## src/rtl/ir_hdng_fuse.sv

```systemverilog
// IR heading fusion: box-car averages left/right IR per window, debounces wall-open
// flags and applies a per-window signed correction to the commanded heading.
// Optional IR_CLAMP_EN: saturate the correction to +/-MAX_ADJ and the output sum to the heading range.
module ir_hdng_fuse #(
  parameter int unsigned IR_W = 12,
  parameter int unsigned HDNG_W = 12,
  parameter int unsigned DTRM_W = 9,
  parameter int unsigned AVG_LOG2 = 2,
  parameter int unsigned OPN_DEB = 3,
  parameter logic [IR_W-1:0] NOM_IR = 12'h900,
  parameter logic [HDNG_W-1:0] MAX_ADJ = 12'h0C0
) (
  input  logic                     clk,
  input  logic                     rst_n,
  input  logic                     smpl,
  input  logic [IR_W-1:0]          lft_IR,
  input  logic [IR_W-1:0]          rght_IR,
  input  logic                     lft_opn,
  input  logic                     rght_opn,
  input  logic signed [DTRM_W-1:0] IR_Dtrm,
  input  logic                     en_fusion,
  input  logic signed [HDNG_W-1:0] dsrd_hdng,
  output logic signed [HDNG_W-1:0] dsrd_hdng_adj,
  output logic                     adj_vld,
  output logic                     lft_opn_db,
  output logic                     rght_opn_db
);

  localparam int unsigned ACC_W = IR_W + AVG_LOG2;
  localparam int unsigned ERR_W = IR_W + 1;
  localparam int unsigned CW    = HDNG_W + 1;
  localparam int unsigned DEB_W = 3;

`ifdef IR_CLAMP_EN
  localparam bit CLAMP_EN = 1'b1;
`else
  localparam bit CLAMP_EN = 1'b0;
`endif

  localparam logic signed [ERR_W-1:0]  NOM_S = {1'b0, NOM_IR};
  localparam logic signed [CW-1:0]     MAX_P = {1'b0, MAX_ADJ};
  localparam logic signed [CW-1:0]     MAX_N = -MAX_P;
  localparam logic signed [HDNG_W-1:0] H_MAX = {1'b0, {(HDNG_W-1){1'b1}}};
  localparam logic signed [HDNG_W-1:0] H_MIN = {1'b1, {(HDNG_W-1){1'b0}}};

  typedef enum logic [1:0] {S_ACC = 2'd0, S_CALC = 2'd1, S_UPD = 2'd2} state_t;

  state_t state_q, state_d;
  logic   pending_q, pending_d;

  logic [ACC_W-1:0]    lft_acc, rght_acc, lft_sum, rght_sum;
  logic [AVG_LOG2-1:0] cnt;
  logic [IR_W-1:0]     lft_avg, rght_avg;
  logic                lft_flg, rght_flg;
  logic                win_done, win_go;

  logic [DEB_W-1:0] lft_dcnt, rght_dcnt, lft_dcnt_nx, rght_dcnt_nx;
  logic             lft_db_nx, rght_db_nx;

  logic signed [ERR_W-1:0]  lft_s, rght_s, err, err_d;
  logic signed [CW-1:0]     err_x, trm_x, corr_sum, corr_full, hsum;
  logic signed [HDNG_W-1:0] corr, corr_d, adj_d, hsat;

  // One debounce step: returns {next flag, next disagreement count}
  function automatic logic [DEB_W:0] deb_step(input logic raw, input logic db,
                                              input logic [DEB_W-1:0] dcnt);
    logic [DEB_W-1:0] inc;
    inc = dcnt + DEB_W'(1);
    if (raw == db)                  return {db, DEB_W'(0)};
    else if (inc == DEB_W'(OPN_DEB)) return {~db, DEB_W'(0)};
    else                            return {db, inc};
  endfunction

  always_comb begin
    lft_db_nx    = lft_opn_db;
    lft_dcnt_nx  = lft_dcnt;
    rght_db_nx   = rght_opn_db;
    rght_dcnt_nx = rght_dcnt;
    if (smpl) begin
      {lft_db_nx, lft_dcnt_nx}   = deb_step(lft_opn, lft_opn_db, lft_dcnt);
      {rght_db_nx, rght_dcnt_nx} = deb_step(rght_opn, rght_opn_db, rght_dcnt);
    end
  end

  // Debouncers run regardless of en_fusion
  always_ff @(posedge clk or negedge rst_n) begin
    if (!rst_n) begin
      lft_opn_db  <= 1'b0;
      rght_opn_db <= 1'b0;
      lft_dcnt    <= '0;
      rght_dcnt   <= '0;
    end else begin
      lft_opn_db  <= lft_db_nx;
      rght_opn_db <= rght_db_nx;
      lft_dcnt    <= lft_dcnt_nx;
      rght_dcnt   <= rght_dcnt_nx;
    end
  end

  assign lft_sum  = lft_acc + ACC_W'(lft_IR);
  assign rght_sum = rght_acc + ACC_W'(rght_IR);
  assign win_done = smpl && (cnt == {AVG_LOG2{1'b1}});
  assign win_go   = win_done && en_fusion;

  // Window accumulation; the completing sample is folded into the latched average
  always_ff @(posedge clk or negedge rst_n) begin
    if (!rst_n) begin
      lft_acc  <= '0;
      rght_acc <= '0;
      cnt      <= '0;
      lft_avg  <= '0;
      rght_avg <= '0;
      lft_flg  <= 1'b0;
      rght_flg <= 1'b0;
    end else if (!en_fusion) begin
      lft_acc  <= '0;
      rght_acc <= '0;
      cnt      <= '0;
    end else if (smpl) begin
      if (win_done) begin
        lft_acc  <= '0;
        rght_acc <= '0;
        cnt      <= '0;
        lft_avg  <= IR_W'(lft_sum >> AVG_LOG2);
        rght_avg <= IR_W'(rght_sum >> AVG_LOG2);
        lft_flg  <= lft_db_nx;
        rght_flg <= rght_db_nx;
      end else begin
        lft_acc  <= lft_sum;
        rght_acc <= rght_sum;
        cnt      <= cnt + AVG_LOG2'(1);
      end
    end
  end

  always_ff @(posedge clk or negedge rst_n) begin
    if (!rst_n) begin
      state_q   <= S_ACC;
      pending_q <= 1'b0;
    end else begin
      state_q   <= state_d;
      pending_q <= pending_d;
    end
  end

  // A window finishing mid-pipeline is held one-deep and restarts CALC from UPD
  always_comb begin
    state_d   = state_q;
    pending_d = pending_q;
    if (!en_fusion) begin
      state_d   = S_ACC;
      pending_d = 1'b0;
    end else begin
      case (state_q)
        S_ACC: begin
          if (win_go || pending_q) begin
            state_d   = S_CALC;
            pending_d = 1'b0;
          end
        end
        S_CALC: begin
          state_d = S_UPD;
          if (win_go) pending_d = 1'b1;
        end
        S_UPD: begin
          if (win_go || pending_q) begin
            state_d   = S_CALC;
            pending_d = 1'b0;
          end else begin
            state_d = S_ACC;
          end
        end
        default: state_d = S_ACC;
      endcase
    end
  end

  // Wall-relative error from the latched window averages
  always_comb begin
    lft_s  = {1'b0, lft_avg};
    rght_s = {1'b0, rght_avg};
    case ({lft_flg, rght_flg})
      2'b11:   err_d = '0;
      2'b10:   err_d = NOM_S - rght_s;
      2'b01:   err_d = lft_s - NOM_S;
      default: err_d = (lft_s - rght_s) >>> 1;
    endcase
  end

  always_comb begin
    err_x     = CW'(err >>> 5);
    trm_x     = CW'(IR_Dtrm);
    corr_sum  = err_x + (trm_x <<< 2);
    corr_full = corr_sum >>> 1;
    corr_d    = HDNG_W'(corr_full);
    if (CLAMP_EN) begin
      if (corr_full > MAX_P)      corr_d = HDNG_W'(MAX_P);
      else if (corr_full < MAX_N) corr_d = HDNG_W'(MAX_N);
    end
  end

  // Heading sum: wraps by default, saturates to the signed range when clamped
  always_comb begin
    hsum = CW'(dsrd_hdng) + CW'(corr);
    hsat = HDNG_W'(hsum);
    if (hsum[CW-1] != hsum[CW-2]) hsat = hsum[CW-1] ? H_MIN : H_MAX;
    adj_d = CLAMP_EN ? hsat : (dsrd_hdng + corr);
  end

  always_ff @(posedge clk or negedge rst_n) begin
    if (!rst_n) begin
      err           <= '0;
      corr          <= '0;
      adj_vld       <= 1'b0;
      dsrd_hdng_adj <= '0;
    end else begin
      if (state_q == S_CALC) err <= err_d;
      if (!en_fusion)             corr <= '0;
      else if (state_q == S_UPD)  corr <= corr_d;
      adj_vld       <= en_fusion && (state_q == S_UPD);
      dsrd_hdng_adj <= en_fusion ? adj_d : dsrd_hdng;
    end
  end

endmodule
```

## config.mk

```make
export PLATFORM = asap7
export DESIGN_NAME = ir_hdng_fuse
export DESIGN_NICKNAME = d
export VERILOG_FILES = /design/src/rtl/ir_hdng_fuse.sv
export SDC_FILE = /design/constraint.sdc
export NUM_CORES = 1
export LEC_CHECK = 0
export ABC_AREA = 0
export BUFFER_PORTS_ARGS = -buffer_cell BUFx2_ASAP7_75t_R
export CORE_ASPECT_RATIO = 0.5
export CORE_UTILIZATION = 45
export CORNER = BC
export CTS_BUF_LIST = BUFx4_ASAP7_75t_R BUFx8_ASAP7_75t_R
export DETAILED_ROUTE_END_ITERATION = 7
export PLACE_DENSITY_LB_ADDON = 0.05
export SYNTH_ARGS = -nofsm -noshare
export SYNTH_HDL_FRONTEND = slang
export SYNTH_SLANG_ARGS = --single-unit
```

## constraint.sdc

```tcl
# times in ps, capacitances in fF
create_clock -name clk -period 610 [get_ports clk]
set_input_delay 122 -clock clk [delete_from_list [all_inputs] [get_ports clk]]
set_output_delay 122 -clock clk [all_outputs]
set_load 0.5 [all_outputs]
```

==> flow_summary.json, run 1 <==
{
  "synthFlopType": "DFFASRHQNx1",
  "core_area_um2": 227,
  "gp_congestion": 0.555,
  "cts-resized-gates": 0,
  "hold_class": "reg2reg",
  "worstMarginPinSlew_ps": 217,
  "vias": 7339,
  "wl_m3_um": 968,
  "maxCapViolCount": 0,
  "drc": 0,
  "timing.fmax_ghz": 2.84,
  "hpwl_mm": 1.57,
  "rrSetupSlack_ps": 322,
  "slew_violations": 0,
  "vias_per_cell": 7.28,
  "critPathLaunchType": "input port",
  "overflow": 0,
  "drt_iter0_markers": 134,
  "wl_m4_um": 134,
  "antenna-diode-count": 0,
  "cts_tree": "built",
  "num-nets-final": 985,
  "placed_area_um2": 115,
  "synthArstFlopShare_pct": 100,
  "wire_per_inst_um": 2.03,
  "ctsHoldBuffers": 0,
  "die_w_um": 23.7,
  "fin_crit_ps": 352,
  "skew_ps": 2.97,
  "hold_depth": 1,
  "ys_seq_elements": 98,
  "io_buffers": 65,
  "synth_xor_area_share_pct": 14.1,
  "crit_fanout": 32,
  "cts_setup_buffers": 0,
  "final-setup-viol-count": 0,
  "top_layer": "M5",
  "powerDensity_nw_per_um2": 8220,
  "yosys.area.top_type": "DFFASRHQNx1",
  "initial_core_util_pct": 46.4,
  "required_ps": 638,
  "yosysUniqueCellTypes": 41,
  "synth_comb_area_leader": "compound AO/OA/AOI/OAI gates",
  "yosysWarningCount": 1,
  "synth_top_area_share_pct": 35.2,
  "hold_end": "corr[0]",
  "grt_max_degree": 53,
  "clock_path_buffers": 2,
  "status": "finished clean",
  "cts_buffers": 9,
  "design_area_um2": 118,
  "p_leak_nw": 66.3,
  "r2r-start": "err[7]",
  "root_buffer": "BUFx8",
  "crit_type": "in2reg",
  "arrival_ps": 381,
  "synthesis.area_um2": 106,
  "tns_ps": 0,
  "hold_viol": 0,
  "rows": 39,
  "synth_simple_gate_area_share_pct": 17.3,
  "ant_nets": 0,
  "final_common_cell": "INVx1",
  "drive_gt1_share_pct": 34.9,
  "max-slew-margin-rel_pct": 32.0,
  "seqPwrFrac_pct": 32.1,
  "synth_area_leaders": "DFFASRHQNx1 35%, XNOR2x2 10%, AO21x1 4.8%",
  "synth_compound_area_share_pct": 22.2,
  "drtPass1Iterations": 4,
  "yosysSeqAreaShare_pct": 35.2,
  "endpoint_kind": "flop",
  "final_cell_mix": "113 x INVx1, 98 x DFFASRHQNx1, 98 x TIEHIx1, 68 x XNOR2x2, 65 x BUFx2",
  "grt_pass1_wl_mm": 3.29,
  "rsz0062_at_grt": "false",
  "cts.sinks": 98,
  "grt_usage_pct": 8.41,
  "clk_transition_reported_paths_ps": 15,
  "areaGrowthSynthToFinish_pct": 11.5,
  "power.internal_mw": 0.607,
  "switching_share_pct": 37.2,
  "finalCritPeriodShare_pct": 57.8,
  "reg2reg_depth": 11,
  "comb_power_share_pct": 50.2,
  "p_clk_share_pct": 17.6,
  "min-delay-start": "err[6]",
  "grt_pass1_vias": 6705,
  "syn_avg_cell_area_um2": 0.137,
  "die_area_um2": 303,
  "die_y_um": 12.8,
  "ir_drop_v": 0.00316,
  "m2_length_um": 901,
  "p_sw_mw": 0.360,
  "cts_max_level": 3,
  "clk_latency_ps": 43,
  "synthAdderAreaFrac_pct": 4.96,
  "wirelength_mm": 2.05,
  "ios": 66,
  "reg2reg_to": "corr[9]",
  "finalPower_mw": 0.967,
  "syn_inst": 772
}
## worst max-delay path, stage by stage
cell and delay [ps]:
BUFx2 39, INVx1 46, NOR2x1 90, NAND2x1 36, OA21x2 20
## layout make-up
class,instances,area [um^2]
well taps,78,2.27
fillers,1218,110
clock buffers,12,2.03
multi-input cells,537,61.7
flip-flops and latches,98,37.1
tie cells,98,4.29
repair buffers,66,4.83
clock inverters,2,0.160
inverters,117,5.21
## state kept, by name (all words and copies together), names as in the netlist, 2 cells and up
register / count
err: 7
rght_dcnt: 3
rght_avg: 12
lft_acc: 14
state_q: 2
cnt: 2
dsrd_hdng_adj: 12
lft_avg: 12
lft_dcnt: 3
rght_acc: 14
corr: 11
## layer usage
metal | track usage (%) | vias to the layer above
M7 | 0 | -
M6 | 0 | 0
M5 | 1.63 | 0
M4 | 2.72 | 52
M3 | 16.2 | 316
M2 | 20.7 | 4181
M1 | - | 2790
## worst max-delay path by stage
stage | cells after the start | end | startpoint
5_1_grt | 5 | lft_avg[1] | en_fusion
2_1_floorplan | 10 | corr[9] | IR_Dtrm[1]
6_report | 5 | lft_avg[5] | en_fusion
4_1_cts | 5 | lft_avg[3] | en_fusion
3_3_place_gp | 5 | lft_avg[4] | en_fusion
3_5_place_dp | 5 | lft_avg[3] | en_fusion
## synthesized netlist by cell type (15+ instances only)
cell type,number
XNOR2x2,68
OA21x2,43
AND3x1,37
XOR2x2,18
MAJx2,29
DFFASRHQNx1,98
NAND2x1,49
OR2x2,17
INVx1,113
OR3x1,15
OAI22x1,20
BUFx2,18
NOR2x1,23
AND2x2,46
AO21x1,58
## power groups by stage
stage	logic [mW]	clock network (mW)	registers [mW]
after global routing	0.507	0.183	0.316
after global placement	0.483	0	0.315
final	0.485	0.171	0.311
after CTS	0.487	0.175	0.311
after floorplan	0.430	0	0.306
after detailed placement	0.485	0	0.315
## per-stage QoR
step | utilization [%] | hold WS [ps] | setup WS [ps] | instances
after floorplan | - | 37.7 | 265 | 869
after global placement | 50.8 | 39.7 | 225 | 994
after detailed placement | 50.8 | 39.8 | 224 | 994
after CTS | 51.7 | 40.3 | 268 | 1008
after global routing | 51.7 | 41.3 | 251 | 1008
final | 51.7 | 39.7 | 258 | 1008
## kinds of logic (layout without fill, tap and decap cells)
kind of cell,after synthesis,count (layout)
flip-flops,98,98
AND/OR/NAND/NOR,204,204
other,1,98
XOR/XNOR,92,92
adder cells (fa/ha/maj),36,36
buffers and inverters,136,197
AO/OA/AOI/OAI,205,205
(Power assumes the default switching activity.)
==> run 2: changes to the inputs <==
Clock period 610 ps to 360 ps, I/O delays scaled along.
==> run 2 against run 1 <==
Against the previous run: worst hold slack worse by 1.6 ps; sequential share of layout area down 0.26 points; total power up 71%; flip-flop and latch count unchanged; non-clock buffer count up 9; setup slack worse by 180 ps; sequential power up 70%; critical path type is now reg2reg; largest power group unchanged.
==> flow_summary.json, run 2 (synthesized netlist as in run 1, its figures left out) <==
{
  "root_buffer": "BUFx8",
  "crit_family": "adder cells",
  "cts-resized-gates": 0,
  "wl_m3_um": 959,
  "crit_type": "reg2reg",
  "timing.fmax_ghz": 3.50,
  "ios": 66,
  "clock_path_buffers": 2,
  "powerDensity_nw_per_um2": 13900,
  "drive_gt1_share_pct": 35.6,
  "rsz0062_at_grt": "false",
  "ctsHoldBuffers": 0,
  "wirelength_mm": 2.06,
  "tns_ps": 0,
  "ant_nets": 0,
  "reg2reg_depth": 11,
  "core_area_um2": 227,
  "seqPwrFrac_pct": 32.0,
  "hold_viol": 0,
  "m2_length_um": 903,
  "reg_top3": "lft_acc x14, rght_acc x14",
  "io_buffers": 65,
  "status": "finished clean",
  "finalCritPeriodShare_pct": 79.4,
  "hold_depth": 1,
  "cts_buffers": 9,
  "path_cells": "INVx1, NAND2x1, MAJx2, MAJx2, MAJx2, MAJx2, OA21x2, AO21x1, FAx1, FAx1, OAI22x1",
  "crit_top_cell": "MAJx2",
  "hpwl_mm": 1.58,
  "clk_transition_reported_paths_ps": 14,
  "comb_power_share_pct": 49.7,
  "max-slew-margin-rel_pct": 46.1,
  "p_sw_mw": 0.609,
  "ir_drop_v": 0.00482,
  "cts_max_level": 3,
  "areaGrowthSynthToFinish_pct": 12.4,
  "crit_cells": 11,
  "gp_congestion": 0.547,
  "die_w_um": 23.7,
  "wl_m4_um": 141,
  "cts_tree": "built",
  "p_leak_nw": 67.3,
  "antenna-diode-count": 0,
  "drtPass1Iterations": 4,
  "drt_iter0_markers": 179,
  "hold_class": "reg2reg",
  "critPathLaunchType": "flop",
  "endpoint_kind": "flop",
  "vias_per_cell": 7.18,
  "initial_core_util_pct": 46.4,
  "num-nets-final": 994,
  "cp_slowest_cell": "DFFASRHQNx1",
  "critPathBufInv": 1,
  "power.internal_mw": 1.04,
  "grt_pass1_vias": 6839,
  "die_area_um2": 303,
  "die_y_um": 12.8,
  "wire_per_inst_um": 2.02,
  "final-setup-viol-count": 0,
  "rows": 39,
  "switching_share_pct": 36.9,
  "filler_cell_count": 1193,
  "worstMarginPinSlew_ps": 173,
  "slew_violations": 0,
  "grt_usage_pct": 8.54,
  "drc": 0,
  "cts.sinks": 98,
  "final_cell_mix": "113 x INVx1, 98 x DFFASRHQNx1, 98 x TIEHIx1, 68 x XNOR2x2, 65 x BUFx2",
  "final_common_cell": "INVx1",
  "grt_max_degree": 50,
  "setup_slack_ps": 74.1,
  "maxCapViolCount": 0,
  "arrival_ps": 314,
  "crit_fanout": 3,
  "required_ps": 388,
  "grt_pass1_wl_mm": 3.33,
  "cts_setup_buffers": 0,
  "cpPeakStageDelay_ps": 45,
  "dp_slack_ps": 46.1,
  "skew_ps": 3.32,
  "overflow": 0,
  "clk_latency_ps": 44,
  "vias": 7307,
  "p_clk_share_pct": 18.3,
  "fin_crit_ps": 286
}
run 2: area by class of cell:
type / count / area, um^2 / share of cell area [%]
Timing Repair Buffer: 75 / 5.67 / 4.78
Clock buffer: 13 / 2.20 / 1.86
Inverter: 117 / 5.21 / 4.39
Tap cell: 78 / 2.27 / 1.92
Tie cell: 98 / 4.29 / 3.61
Multi-Input combinational cell: 537 / 61.7 / 52.0
Sequential cell: 98 / 37.1 / 31.3
Clock inverter: 2 / 0.131 / 0.111
run 2: routing by layer:
| metal | vias to the layer above | track usage [%] | share of wire (%) |
|---|---|---|---|
| M4 | 54 | 2.35 | 6.9 |
| M3 | 289 | 16.7 | 47 |
| M5 | 0 | 2.19 | 2.6 |
| M6 | 0 | 0 | 0 |
| M7 | - | 0 | 0 |
| M1 | 2809 | - | - |
| M2 | 4155 | 20.6 | 44 |
run 2: power by group through the flow:
stage / clock, mW / sequential, mW / combinational (mW)
after CTS: 0.308 / 0.528 / 0.823
after global routing: 0.320 / 0.535 / 0.859
after global placement: 0 / 0.535 / 0.817
final: 0.302 / 0.528 / 0.819
after floorplan: 0 / 0.518 / 0.728
after detailed placement: 0 / 0.536 / 0.820
run 2: worst reg2reg max path, stage delays in order (launching register included):
cell and delay [ps]:
DFFASRHQNx1 45, INVx1 13, NAND2x1 12, MAJx2 22, MAJx2 23, MAJx2 21
MAJx2 23, OA21x2 18, AO21x1 18, FAx1 21, FAx1 44, OAI22x1 12
run 2: metrics by stage:
step	hold slack [ps]	area (um^2)	total power, mW	util [%]	cells
detailed placement	39.6	116	1.36	51.1	1003
finish	38.1	119	1.65	52.2	1018
floorplan	37.7	110	1.25	-	869
global route	37.3	119	1.71	52.2	1018
CTS	36.5	119	1.66	52.2	1018
global placement	38.8	116	1.35	51.1	1003
run 2: path summary, 6_finish.rpt:
kind | start | end | slack [ps]
worst max-delay path | err[7] | corr[9] | 74
worst min-delay path | pending_q | state_q[0] | 38
worst max register to register | err[7] | corr[9] | 74
worst min register to register | pending_q | state_q[0] | 38
max in group asynchronous | rst_n | corr[10] | 240
min in group asynchronous | rst_n | rght_acc[7] | 39
==> run 3: changes to the inputs <==
Clock period 360 ps to 290 ps, I/O delays scaled along.
==> run 3 against run 2 <==
Against the previous run: flip-flop and latch count unchanged; total power increased by 24%; sequential share of layout area decreased by 0.19 points; sequential power increased by 23%; routed wire length increased by 0.63%; maximum frequency increased by 2.6%; global-route usage about the same; final cell count increased by 0.79%; clock skew decreased by 0.70 ps; first-iteration DRC count decreased by 20%; highest routed layer unchanged.
==> flow_summary.json, run 3 (synthesized netlist as in run 1, its figures left out) <==
{
  "status": "finished clean",
  "critPathLaunchType": "flop",
  "rsz0062_at_grt": "false",
  "switching_share_pct": 37.8,
  "areaGrowthSynthToFinish_pct": 13.1,
  "cts_max_level": 3,
  "r2r-start": "err[7]",
  "gp_congestion": 0.551,
  "finalCritPeriodShare_pct": 96.1,
  "cts-resized-gates": 0,
  "grt_usage_pct": 8.57,
  "skew_ps": 2.61,
  "p_sw_mw": 0.773,
  "timing.hold.ws_ps": 29.2,
  "hpwl_mm": 1.61,
  "ant_nets": 0,
  "drive_gt1_share_pct": 36.2,
  "arrival_ps": 307,
  "worstMarginPinSlew_ps": 122,
  "initial_core_util_pct": 46.4,
  "io_buffers": 65,
  "hold_depth": 3,
  "antenna-diode-count": 0,
  "rows": 39,
  "wl_m3_um": 982,
  "num-nets-final": 1001,
  "comb_power_share_pct": 50.7,
  "clk_transition_reported_paths_ps": 14,
  "die_area_um2": 303,
  "reg2reg_to": "corr[9]",
  "vias_per_cell": 7.16,
  "hold_viol": 0,
  "dp_slack_ps": -4.23,
  "ir_drop_v": 0.00661,
  "fin_cells": 1026,
  "timing.fmax_ghz": 3.59,
  "p_leak_nw": 67.7,
  "die_y_um": 12.8,
  "endpoint_kind": "flop",
  "root_buffer": "BUFx8",
  "wire_per_inst_um": 2.02,
  "grt_pass1_vias": 6763,
  "core_area_um2": 227,
  "rrSetupSlack_ps": 11,
  "grt_pass1_wl_mm": 3.34,
  "cts_setup_buffers": 0,
  "clock_path_buffers": 2,
  "cts.sinks": 98,
  "max-slew-margin-rel_pct": 62.0,
  "min-delay-start": "dsrd_hdng[8]",
  "design_area_um2": 119,
  "fin_crit_ps": 279,
  "dp.cells": 1010,
  "cts_buffers": 9,
  "placed_area_um2": 117,
  "required_ps": 319,
  "p_clk_share_pct": 17.5,
  "cts_tree": "built",
  "powerDensity_nw_per_um2": 17100,
  "clk_latency_ps": 44,
  "vias": 7345,
  "crit_fanout": 3,
  "grt_max_degree": 34,
  "reg_top3": "lft_acc x14, rght_acc x14",
  "final_common_cell": "INVx1",
  "drt_iter0_markers": 144,
  "hold_class": "in2reg",
  "drc": 0,
  "seqPwrFrac_pct": 31.8,
  "setup_slack_ps": 11.2,
  "hold_end": "dsrd_hdng_adj[8]",
  "power.internal_mw": 1.27,
  "final_cell_mix": "113 x INVx1, 98 x DFFASRHQNx1, 98 x TIEHIx1, 68 x XNOR2x2, 65 x BUFx2",
  "reg2reg_depth": 11,
  "slew_violations": 0,
  "fin_util_pct": 52.5,
  "ctsHoldBuffers": 0,
  "overflow": 0,
  "filler_cell_count": 1275,
  "maxCapViolCount": 0,
  "wirelength_mm": 2.07,
  "ios": 66,
  "crit_type": "reg2reg",
  "die_w_um": 23.7,
  "finalPower_mw": 2.04,
  "tns_ps": 0,
  "wl_m4_um": 148,
  "final-setup-viol-count": 0,
  "drtPass1Iterations": 4,
  "m2_length_um": 886
}
[run 3: cell type report]
cell class	instances	area [um^2]	share of cell area, %
Sequential cell	98	37.1	31.1
Multi-Input combinational cell	537	61.7	51.7
Timing Repair Buffer	82	6.28	5.27
Inverter	117	5.21	4.36
Tap cell	78	2.27	1.91
Clock inverter	6	0.685	0.574
Clock buffer	10	1.75	1.47
Tie cell	98	4.29	3.59
[run 3: power by group through the flow]
stage / sequential, mW / combinational (mW) / clock (mW)
2_1_floorplan: 0.643 / 0.904 / 0
3_3_place_gp: 0.659 / 1.03 / 0
3_5_place_dp: 0.659 / 1.04 / 0
4_1_cts: 0.650 / 1.04 / 0.367
5_1_grt: 0.658 / 1.09 / 0.381
6_report: 0.650 / 1.04 / 0.358
[run 3: worst max-delay path, stage by stage (launching register included)]
cell and delay [ps]:
DFFASRHQNx1 45, INVx1 13, NAND2x1 10, MAJx2 21, MAJx2 21, MAJx2 21, MAJx2 22, OA21x2 17
AO21x1 18, FAx1 21, FAx1 44, OAI22x1 12
[run 3: routing by layer]
metal | track usage, % | share of wire, % | vias up
M1 | - | - | 2822
M2 | 20.8 | 43 | 4154
M3 | 16.7 | 47 | 309
M4 | 2.16 | 7.1 | 60
M5 | 2.36 | 2.6 | 0
M6 | 0 | 0 | 0
M7 | 0 | 0 | -
[run 3: how the worst max path moves through the flow]
stage | start | endpoint | slack, ps | cells after the start
6_report | err[7] | corr[9] | 11 | 11
5_1_grt | err[7] | corr[9] | 3 | 11
4_1_cts | err[7] | corr[9] | 10 | 11
3_5_place_dp | IR_Dtrm[0] | corr[9] | -4 | 11
3_3_place_gp | IR_Dtrm[0] | corr[9] | -0.5 | 11
2_1_floorplan | IR_Dtrm[1] | corr[9] | 9 | 10
